--- src/rtl/program_counter.sv ---
// Program counter with a four-state control FSM (IDLE, RUN, STALL, HALT).
// PC_out is registered. PC_next_seq is the combinational PC_out+STEP that
// feeds the ALU operand mux. Retired counts PC writes and saturates at 255.
//
// Handshake: the block presents an address on PC_out; Valid=1 marks a
// fetchable address (RUN or STALL). There is no back-pressure input. Enable
// grants advancement and Stall/Halt request holds, all sampled on the rising edge.
module program_counter #(
    parameter int WIDTH = 6,
    parameter int STEP  = 4
) (
    input  logic             CLK,
    input  logic             RST_N,
    input  logic             Enable,
    input  logic             Stall,
    input  logic             Halt,
    input  logic             Jump,
    input  logic [WIDTH-1:0] Jump_addr,
    input  logic             Branch,
    input  logic [WIDTH-1:0] Branch_off,
    output logic [WIDTH-1:0] PC_out,
    output logic [WIDTH-1:0] PC_next_seq,
    output logic             Valid,
    output logic             Halted,
    output logic [7:0]       Retired,
    output logic [1:0]       Dbg_state
);

    typedef enum logic [1:0] {
        IDLE  = 2'd0,
        RUN   = 2'd1,
        STALL = 2'd2,
        HALT  = 2'd3
    } state_t;

    // Redirect targets are word aligned: the two low bits are cleared.
    localparam logic [WIDTH-1:0] ALIGN_MASK = ~WIDTH'(3);
    localparam logic [7:0]       RET_MAX    = 8'hFF;

    state_t           state_q, state_d;
    logic [WIDTH-1:0] pc_q, pc_d;
    logic [7:0]       ret_q, ret_d;

    logic [WIDTH-1:0] pc_seq;
    logic [WIDTH-1:0] jump_tgt;
    logic [WIDTH-1:0] branch_tgt;
    logic             advance;

    // Candidate next addresses; the adders wrap modulo 2^WIDTH, which also
    // gives the correct two's-complement result for a negative Branch_off.
    always_comb begin
        pc_seq     = pc_q + WIDTH'(STEP);
        jump_tgt   = Jump_addr & ALIGN_MASK;
        branch_tgt = (pc_q + Branch_off) & ALIGN_MASK;
    end

    // Next-state logic: priority Halt > Stall > Jump > Branch > sequential.
    always_comb begin
        state_d = state_q;
        pc_d    = pc_q;
        ret_d   = ret_q;
        advance = 1'b0;
        unique case (state_q)
            IDLE: begin
                state_d = RUN;
            end
            RUN, STALL: begin
                if (Halt) begin
                    state_d = HALT;
                end else if (Stall) begin
                    state_d = STALL;
                end else begin
                    state_d = RUN;
                    if (Enable) begin
                        advance = 1'b1;
                        if (Jump) begin
                            pc_d = jump_tgt;
                        end else if (Branch) begin
                            pc_d = branch_tgt;
                        end else begin
                            pc_d = pc_seq;
                        end
                    end
                end
            end
            HALT: begin
                state_d = HALT;
            end
            default: begin
                state_d = IDLE;
            end
        endcase
        if (advance && (ret_q != RET_MAX)) begin
            ret_d = ret_q + 8'd1;
        end
    end

    // State, PC and retire counter registers with synchronous active-low reset.
    always_ff @(posedge CLK) begin
        if (!RST_N) begin
            state_q <= IDLE;
            pc_q    <= '0;
            ret_q   <= '0;
        end else begin
            state_q <= state_d;
            pc_q    <= pc_d;
            ret_q   <= ret_d;
        end
    end

    // Registered outputs and status decoded from the current state.
    always_comb begin
        PC_out      = pc_q;
        PC_next_seq = pc_seq;
        Valid       = (state_q == RUN) || (state_q == STALL);
        Halted      = (state_q == HALT);
        Retired     = ret_q;
        Dbg_state   = state_q;
    end

endmodule

--- config.mk ---
export PLATFORM = asap7
export DESIGN_NAME = program_counter
export DESIGN_NICKNAME = d
export VERILOG_FILES = /design/src/rtl/program_counter.sv
export SDC_FILE = /design/constraint.sdc
export NUM_CORES = 1
export LEC_CHECK = 0
export BUFFER_PORTS_ARGS = -buffer_cell BUFx3_ASAP7_75t_R
export CAP_MARGIN = 20
export CORE_UTILIZATION = 35
export CORNER = WC
export DETAILED_ROUTE_END_ITERATION = 16
export SLEW_MARGIN = 20
export SYNTH_ARGS = -nofsm -noshare
export SYNTH_HDL_FRONTEND = slang
export SYNTH_SLANG_ARGS = --single-unit
export TNS_END_PERCENT = 50
--- constraint.sdc ---
# times in ps, capacitances in fF
create_clock -name CLK -period 470 [get_ports CLK]
set_clock_uncertainty 5 [all_clocks]
set_input_delay 23.5 -clock CLK [delete_from_list [all_inputs] [get_ports CLK]]
set_output_delay 23.5 -clock CLK [all_outputs]
set_load 2 [all_outputs]
* Word-level counts from Yosys, hierarchy flattened
Cells that the tools add are included.
Widths: inputs -> output; s select.
** Operators by class
- Reductions and logical operators :: 5
- Equal/unequal tests :: 4
- Add/subtract/negate cells :: 3
- Mux-type cells :: 9
- Bitwise logic cells :: 2
** Operators by type and width (number)
- $mux 6 :: 2
- $add 8x1->8 const B :: 1
- $ne 8x8->1 const B :: 1
- $add 6x3->6 const B :: 1
- $add 6x6->6 :: 1
- $pmux 2 s3 :: 1
- $eq 2x2->1 const B :: 2
- $mux 1 :: 4
- $mux 2 :: 2
- $reduce_and 4->1 :: 1
- $eq 2x1->1 const B :: 1
- $logic_not 2->1 :: 1
- $not 1->1 :: 2
- $reduce_or 2->1 :: 1
- $logic_and 1x1->1 :: 1
- $logic_or 1x1->1 :: 1
** Storage, ports and cells
- Input port bits :: 19
- Word-level logic and storage cells :: 26
- Output and inout port bits :: 24
- Register bits :: 16

* Depth between registers and ports, before layout
Gate-level depths: netlist (run 1).
- Word-level depth :: 5
- Gate-level depth with buffers :: 8
- Depth with buffers taken out :: 8

* Least setup slack after synthesis (run 1)
OpenSTA, ideal clock, no wires.
- Path type :: flip-flop to flip-flop
- From :: register pc_q[2], in the netlist PC_out[2]
- To :: register pc_q[4], in the netlist PC_out[4]
- Arrival :: 447.0 ps
- Cell stages (with the launch flop) :: 9
- Path buffers :: 0
- Path slack :: -11.5 ps
- Cell sequence :: DFFHQNx1 > INVx2 > FAx1 > FAx1 > XNOR2x2 > OA21x2 > XNOR2x2 > AO21x1 > AND3x1
** On the way
- Longest elaborated chain between the ends :: 3
** RTL lines
- start, declared :: RTL line 41 : logic [WIDTH-1:0] pc_q, pc_d;
- start signal, assigned :: RTL line 106 : pc_q <= pc_d;
- $add 6x3->6 or $add 6x6->6 (tied branches) :: RTL line 52, 54
- $mux 6 (*) :: RTL line 78 : end else if (Branch) begin
- $mux 6 (*) :: RTL line 76 : if (Jump) begin
Mark *: on every way between the ends. The rest lies on a longest branch, timed or not.
A chain may end at the register's enable or synchronous reset.

* Worst setup path in the final report (run 1)
Same ends and word-level chain as after synthesis.

==> results.toml, run 1 <==
[synthesis]
synth_cells = 114
ys_types = 28
ys_seq_area_frac = 0.297
synth_area_per_cell_sq_um = 0.120
syn_area_sq_um = 13.7
yosys_warnings = 1
async_flop_share = 0
ys_seq_elements = 14
synthFlopType = "DFFHQNx1"

[routing]
vias = 1009
top_layer = "M5"
dr_wl_m3_um = 110
wirelength_um = 246
vias_per_cell = 5.12
post_drt_wl_per_cell_um = 1.25
drtAntennaViolNets = 0
drc = 0
m2_length_um = 91
drt_iter0_drc = 4
wl_m4_um = 26
drtPass1Iterations = 2

[floorplan]
dieHeight_um = 8.26
ios = 43
die_x_um = 8.26
start_util = 0.372
coreArea_sq_um = 36.9
dieArea_sq_um = 68.3
rows = 22

[final_layout]
post-route-util = 0.494
fill_cells = 231
multiInputGateArea_sq_um = 7.92
nets = 175
drive_gt1_frac = 0.523
n_antenna_cell = 0
syn_to_final_growth_pct = 32.7
seqCellArea_sq_um = 4.10

[timing]
rsz0062_at_grt = "false"
final-setup-viol-count = 0
period_needed_ps = 438
tightest_slew_ps = 74.3
fin_crit_sh = 0.931
hold_viol = 0
setup_tns_ps = 0
fmax_ghz = 2.29
max_slew_margin = 0.768
drv_slew = 0

[placed_design]
place_congestion = 0.471
numPortBuffers = 34
dp_hpwl_um = 211

[critical_path]
path_class = "flip-flop to flip-flop"
arrival_ps = 479
endpoint_kind = "flip-flop"
crit_start = "PC_out[2]$_SDFFE_PN0P_"
worstPathMaxFanout = 4
critical_path.startpoint_type = "flip-flop"
required_ps = 512
worstReg2RegStart = "PC_out[2]$_SDFFE_PN0P_"

[power]
total_leakage_power_uw = 0.256
peakVddDrop_uv = 1410
power_density_nw_per_um2 = 3530

[grt]
grt.overflow.total = 0
grt_usage = 0.0481
grt_first_pass_wirelength_um = 424
grt_pass1_vias = 1065
grt_max_degree = 13

[clock_tree]
cts_sinks = 14
cts_max_level = 1
ctsLongestPathBuffers = 2
cts_tree = "built"
path_clk_slew_ps = 40
cts-root-buf = "BUFx2"
clk_latency_ps = 62
postCtsSetupBuffers = 0
cts_made_buffers = 3

[min_path]
min_from = "Branch"
min_path_type = "input port to flip-flop"

[job]
maxCapViolations = 0

[run_status]
outcome = "complete, no violations"
flip-flops by register name, indices dropped and copies added (netlist names):
signal,flops
PC_out,4
Dbg_state,2
Retired,8
final timing paths:
kind,end,slack [ps],cells past startpoint
hold / removal,PC_out[5]$_SDFFE_PN0P_,2,3
setup / recovery,PC_out[4]$_SDFFE_PN0P_,32,8
hold reg to reg,Retired[7]$_SDFFE_PN0P_,83,1
setup reg to reg,PC_out[4]$_SDFFE_PN0P_,32,8
cells in the mapped netlist, types with 3 or more instances:
cell,instances,area [sq um]
DFFHQNx1,14,4.08
BUFx2,7,0.510
AND2x2,7,0.612
AND3x1,3,0.262
AOI21x1,3,0.350
NOR2x1,3,0.262
AO21x1,8,0.700
OR3x1,5,0.437
OR4x1,3,0.306
INVx1,19,0.831
OA211x2,7,0.816
OR2x2,4,0.350
NAND2x1,5,0.437
XNOR2x2,7,1.12
critical path, cell delays in order, from the launching register on:
cell and delay, ps:
DFFHQNx2 106, INVx3 25, FAx1 37, FAx1 43, XNOR2x2 63, OA21x2 37, XNOR2x2 42, AO21x1 27
AND3x1 36
report_power, final:
part           switching (uW)  leakage (uW)  internal [uW]  total, uW
clock                    8.89       0.00471           8.12       17.0
sequential              0.890        0.0369           28.7       29.6
combinational            7.58         0.214           9.88       17.7
total                    17.4         0.256           46.7       64.3
through the flow:
stage	hold slack (ps)	cells	total power, uW	setup slack (ps)	cell area [sq um]
floorplan	30.9	118	42.7	1.54	13.9
global placement	57.5	190	48.2	35.7	17.7
detailed placement	58.9	190	48.3	31.1	17.7
CTS	0.531	197	64.9	30.4	18.2
global route	0.610	197	66.5	18.0	18.2
finish	2.08	197	64.3	32.4	18.2
metal layers:
| layer | GRT usage | up-vias |
|---|---|---|
| M1 | - | 423 |
| M6 | 0 | 0 |
| M4 | 0.0276 | 21 |
| M5 | 0.0238 | 0 |
| M2 | 0.0915 | 513 |
| M3 | 0.0932 | 52 |
| M7 | 0 | - |
layout by cell type (no fill, tap or decap), drive strengths merged:
| cell | count |
|---|---|
| AND2 | 7 |
| AND3 | 3 |
| AO21 | 9 |
| AO211 | 1 |
| AOI21 | 3 |
| BUF | 44 |
| DFFHQN | 14 |
| FA | 2 |
| INV | 21 |
| MAJ | 1 |
| NAND2 | 5 |
| NOR2 | 4 |
| NOR3 | 1 |
| OA21 | 2 |
| OA211 | 7 |
| OAI21 | 2 |
| OR2 | 4 |
| OR3 | 5 |
| OR4 | 3 |
| TIELO | 5 |
| XNOR2 | 9 |
| XOR2 | 1 |
final cells by class:
type,instances,area share
multi-input cells,69,0.434
flip-flops and latches,14,0.225
repair buffers,40,0.187
well taps,44,0.0704
inverters,21,0.0528
clock buffers,4,0.0184
tie cells,5,0.0120
what timing repair did:
item | in CTS | in global routing
resized for setup | 0 | 0
endpoints found under the hold margin | 9 | 0
hold buffers | 3 | 0
logic make-up after synthesis:
family                   share of synthesized area
AO/OA/AOI/OAI                                0.192
XOR/XNOR                                     0.119
adder cells (fa/ha/maj)                     0.0393
buffers and inverters                        0.123
flip-flops                                   0.297
other                                      0.00318
AND/OR/NAND/NOR                              0.226
No activity file was read; power rests on OpenSTA's default activity.
==> inputs of run 2 (changes only) <==
--- a/config.mk
+++ b/config.mk
@@ -10,6 +10,7 @@
 export CORE_UTILIZATION = 35
 export CORNER = WC
 export DETAILED_ROUTE_END_ITERATION = 16
+export PLACE_DENSITY_LB_ADDON = 0.15
 export SLEW_MARGIN = 20
 export SYNTH_ARGS = -nofsm -noshare
 export SYNTH_HDL_FRONTEND = slang
==> results.toml, run 2 (same netlist as run 1, synthesis figures left out) <==
[run_status]
outcome = "complete, no violations"

[floorplan]
rows = 22
ios = 43
dieArea_sq_um = 68.3
start_util = 0.372
coreArea_sq_um = 36.9
die_x_um = 8.26
dieHeight_um = 8.26

[timing]
setup_tns_ps = 0
fin_crit_sh = 0.926
worst_hold_slack_ps = 14.0
hold_viol = 0
drv_slew = 0
max_slew_margin = 0.772
rsz0062_at_grt = "false"
fmax_ghz = 2.30
period_needed_ps = 435
tightest_slew_ps = 73.0
final-setup-viol-count = 0

[routing]
drt_iter0_drc = 10
post_drt_wl_per_cell_um = 1.25
wirelength_um = 248
drc = 0
vias = 1013
drtAntennaViolNets = 0
vias_per_cell = 5.12
drtPass1Iterations = 2

[critical_path]
worstPathMaxFanout = 4
required_ps = 509
arrival_ps = 474
crit_start = "PC_out[2]$_SDFFE_PN0P_"
worstReg2RegStart = "PC_out[2]$_SDFFE_PN0P_"
critical_path.startpoint_type = "flip-flop"
path_class = "flip-flop to flip-flop"
endpoint_kind = "flip-flop"

[power]
p_seq_frac = 0.474
p_sw_uw = 17.0
swShare = 0.271
p_int_uw = 45.4
total_leakage_power_uw = 0.257
pwr-share-comb = 0.283
power_density_nw_per_um2 = 3430
peakVddDrop_uv = 912
p_clk_frac = 0.243

[final_layout]
post-route-util = 0.495
n_antenna_cell = 0
fill_cells = 218
seqCellArea_sq_um = 4.10
largest_reg_flops = 8
final_cell_mix = "BUFx3 (34), INVx1 (19), DFFHQNx1 (13), BUFx2 (11), AO21x1 (8)"
syn_to_final_growth_pct = 32.9
layout_commonest_cell = "BUFx3"
finalNonFillerCells = 198
multiInputGateArea_sq_um = 7.92
drive_gt1_frac = 0.526
nets = 176

[placed_design]
numPortBuffers = 34
placed_cells = 190
dp_hpwl_um = 213
place_congestion = 0.496

[clock_tree]
cts_made_buffers = 3
clk_latency_ps = 63
cts_max_level = 1
path_clk_slew_ps = 42
cts-root-buf = "BUFx2"
cts_tree = "built"
ctsLongestPathBuffers = 2
cts_sinks = 14
postCtsSetupBuffers = 0

[grt]
grt_pass1_vias = 1061
grt_max_degree = 13
grt_usage = 0.0489
grt_first_pass_wirelength_um = 418
globalRoute.busiestLayer = "M2"
grt.overflow.total = 0
grtUsagem2 = 0.0930
m4_usage = 0.0264
m3_usage = 0.0913

[min_path]
min_path_type = "input port to flip-flop"
min_from = "RST_N"

[job]
maxCapViolations = 0
[run 2: cell count changes in the layout (fill, tap and decap cells not counted)]
cell	delta
BUFx4f	-1
BUFx2	+2
[run 2: metal layers]
| layer | up-vias | routed length (um) |
|---|---|---|
| M7 | - | 0 |
| M6 | 0 | 0 |
| M5 | 0 | 19 |
| M4 | 21 | 26 |
| M3 | 51 | 111 |
| M2 | 515 | 90 |
| M1 | 426 | - |
[run 2: what timing repair did]
action,CTS,global route
resized for setup,0,0
hold buffers,4,0
endpoints found under the hold margin,6,0
[run 2: area by class of cell]
class	instances	share of cell area
Sequential cell	14	0.224
Inverter	21	0.0527
Clock buffer	4	0.0160
Multi-Input combinational cell	69	0.434
Timing Repair Buffer	41	0.191
Tap cell	44	0.0703
Tie cell	5	0.0120
[run 2: worst paths after layout]
path	cells past startpoint	slack [ps]	to
hold / removal	3	14	Retired[5]$_SDFFE_PN0P_
hold reg to reg	1	82	Retired[7]$_SDFFE_PN0P_
setup reg to reg	8	35	PC_out[4]$_SDFFE_PN0P_
setup / recovery	8	35	PC_out[4]$_SDFFE_PN0P_
[run 2: critical path, cell delays in order, from the launching register on]
cell and delay, ps:
DFFHQNx2 104, INVx3 26, FAx1 38, FAx1 43
XNOR2x2 63, OA21x2 37, XNOR2x2 42, AO21x1 26
AND3x1 35
[run 2: per-stage QoR]
stage	setup slack (ps)	area [sq um]	total power (uW)
floorplan	1.54	13.9	42.7
global placement	34.7	17.7	48.2
detailed placement	34.4	17.7	48.3
CTS	33.5	18.3	63.2
global route	23.9	18.3	64.9
finish	34.8	18.3	62.6
[run 2: power groups by stage]
stage,logic (uW),clock network (uW),registers [uW]
2_1_floorplan,11.7,0,31.0
3_3_place_gp,17.4,0,30.8
3_5_place_dp,17.5,0,30.8
4_1_cts,17.9,15.6,29.7
5_1_grt,18.7,16.6,29.7
6_report,17.7,15.2,29.7
==> inputs of run 3 (changes only) <==
--- a/config.mk
+++ b/config.mk
@@ -7,7 +7,7 @@
 export LEC_CHECK = 0
 export BUFFER_PORTS_ARGS = -buffer_cell BUFx3_ASAP7_75t_R
 export CAP_MARGIN = 20
-export CORE_UTILIZATION = 35
+export CORE_UTILIZATION = 30
 export CORNER = WC
 export DETAILED_ROUTE_END_ITERATION = 16
 export PLACE_DENSITY_LB_ADDON = 0.15
==> results.toml, run 3 (same netlist as run 1, synthesis figures left out) <==
[run_status]
outcome = "complete, no violations"

[routing]
drtPass1Iterations = 2
vias = 1012
dr_wl_m3_um = 118
m2_length_um = 92
drt_iter0_drc = 10
wl_m4_um = 23
wirelength_um = 254
vias_per_cell = 5.03
post_drt_wl_per_cell_um = 1.26
drc = 0
drtAntennaViolNets = 0

[final_layout]
drive_gt1_frac = 0.523
final_cell_mix = "BUFx3 (34), INVx1 (19), DFFHQNx1 (13), BUFx2 (9), AO21x1 (8)"
largest_reg_flops = 8
n_antenna_cell = 0
nets = 175
finalNonFillerCells = 201
post-route-util = 0.423
layout_commonest_cell = "BUFx3"
syn_to_final_growth_pct = 33.5

[power]
total_leakage_power_uw = 0.256
pwr-share-comb = 0.275
total_power_uw = 64.3
p_clk_frac = 0.264
p_seq_frac = 0.461
p_int_uw = 46.7
p_sw_uw = 17.3
power_density_nw_per_um2 = 3500
swShare = 0.269
peakVddDrop_uv = 952

[clock_tree]
cts_tree = "built"
path_clk_slew_ps = 40
ctsLongestPathBuffers = 2
cts_max_level = 1
postCtsSetupBuffers = 0
cts_made_buffers = 3
clk_latency_ps = 62
cts-root-buf = "BUFx2"
cts.repair.resized = 0
cts_sinks = 14

[grt]
grt.overflow.total = 0
grt_first_pass_wirelength_um = 426
grt_usage = 0.0432
grt_max_degree = 13
grt_pass1_vias = 1032

[critical_path]
worstPathMaxFanout = 4
arrival_ps = 478
cp_slowest_cell = "DFFHQNx2"
crit_family = "flip-flops"
crit_chain = "INVx3 -> FAx1 -> FAx1 -> XNOR2x2 -> OA21x2 -> XNOR2x2 -> AO21x1 -> AND3x1"
path_class = "flip-flop to flip-flop"
critical_path.startpoint_type = "flip-flop"
endpoint_kind = "flip-flop"
required_ps = 512
critPathMaxStageDelay_ps = 105
crit_buf_inv = 1

[job]
maxCapViolations = 0

[placed_design]
placed_cells = 194
dp_hpwl_um = 218
numPortBuffers = 34
place_congestion = 0.477

[floorplan]
dieHeight_um = 8.77
rows = 24
die_x_um = 8.77
coreArea_sq_um = 43.4
ios = 43
dieArea_sq_um = 76.8
start_util = 0.317

[timing]
final-setup-viol-count = 0
tightest_slew_ps = 72.5
fmax_ghz = 2.29
hold_viol = 0
setup_tns_ps = 0
rsz0062_at_grt = "false"
drv_slew = 0
period_needed_ps = 436
max_slew_margin = 0.773
fin_crit_sh = 0.928

[min_path]
min_path_type = "input port to flip-flop"
## run 3: cell types whose count changed in the layout (fill, tap and decap cells not counted), sizes merged
cell / delta
BUF: -1
## run 3: final cells by class
class | count | area (sq um)
clock buffers | 4 | 0.335
fillers | 253 | 25.0
inverters | 21 | 0.962
multi-input cells | 69 | 7.92
flip-flops and latches | 14 | 4.10
well taps | 48 | 1.40
tie cells | 5 | 0.219
repair buffers | 40 | 3.41
## run 3: timing repair
item	4_1_cts	5_1_grt
hold endpoints to repair	9	0
hold buffers	3	0
endpoints found under the setup margin	0	0
## run 3: final timing paths
kind / start / to / slack [ps] / cells past startpoint
max reg2reg: PC_out[2]$_SDFFE_PN0P_ / PC_out[4]$_SDFFE_PN0P_ / 34 / 8
max: PC_out[2]$_SDFFE_PN0P_ / PC_out[4]$_SDFFE_PN0P_ / 34 / 8
min: Branch / PC_out[5]$_SDFFE_PN0P_ / 2 / 3
min reg2reg: Retired[7]$_SDFFE_PN0P_ / Retired[7]$_SDFFE_PN0P_ / 82 / 1
## run 3: stage by stage
stage,area [sq um],hold slack [ps],setup WS [ps]
floorplan,13.9,30.9,1.54
global placement,17.8,57.7,35.0
detailed placement,17.8,58.8,31.3
CTS,18.3,0.672,31.5
global route,18.3,0.304,20.3
finish,18.3,1.91,33.9
## run 3: layer usage
metal	up-vias	share of wire	track usage
M1	423	-	-
M2	512	0.36	0.0823
M3	54	0.46	0.0816
M4	23	0.091	0.0241
M5	0	0.075	0.0247
M6	0	0	0
M7	-	0	0
## run 3: power groups by stage
stage | clock, uW | combinational (uW) | sequential (uW)
after floorplan | 0 | 11.7 | 31.0
after global placement | 0 | 17.5 | 30.8
after detailed placement | 0 | 17.5 | 30.8
after CTS | 17.6 | 17.9 | 29.6
after global routing | 18.5 | 18.7 | 29.7
final | 16.9 | 17.7 | 29.6
## run 3: worst reg2reg max path, delay by kind of cell (launching register included)
kind / cells / stage delay, ps
flip-flops: 1 / 105
XOR/XNOR: 2 / 105
adder cells (fa/ha/maj): 2 / 81
AO/OA/AOI/OAI: 2 / 64
AND/OR/NAND/NOR: 1 / 35
buffers and inverters: 1 / 26
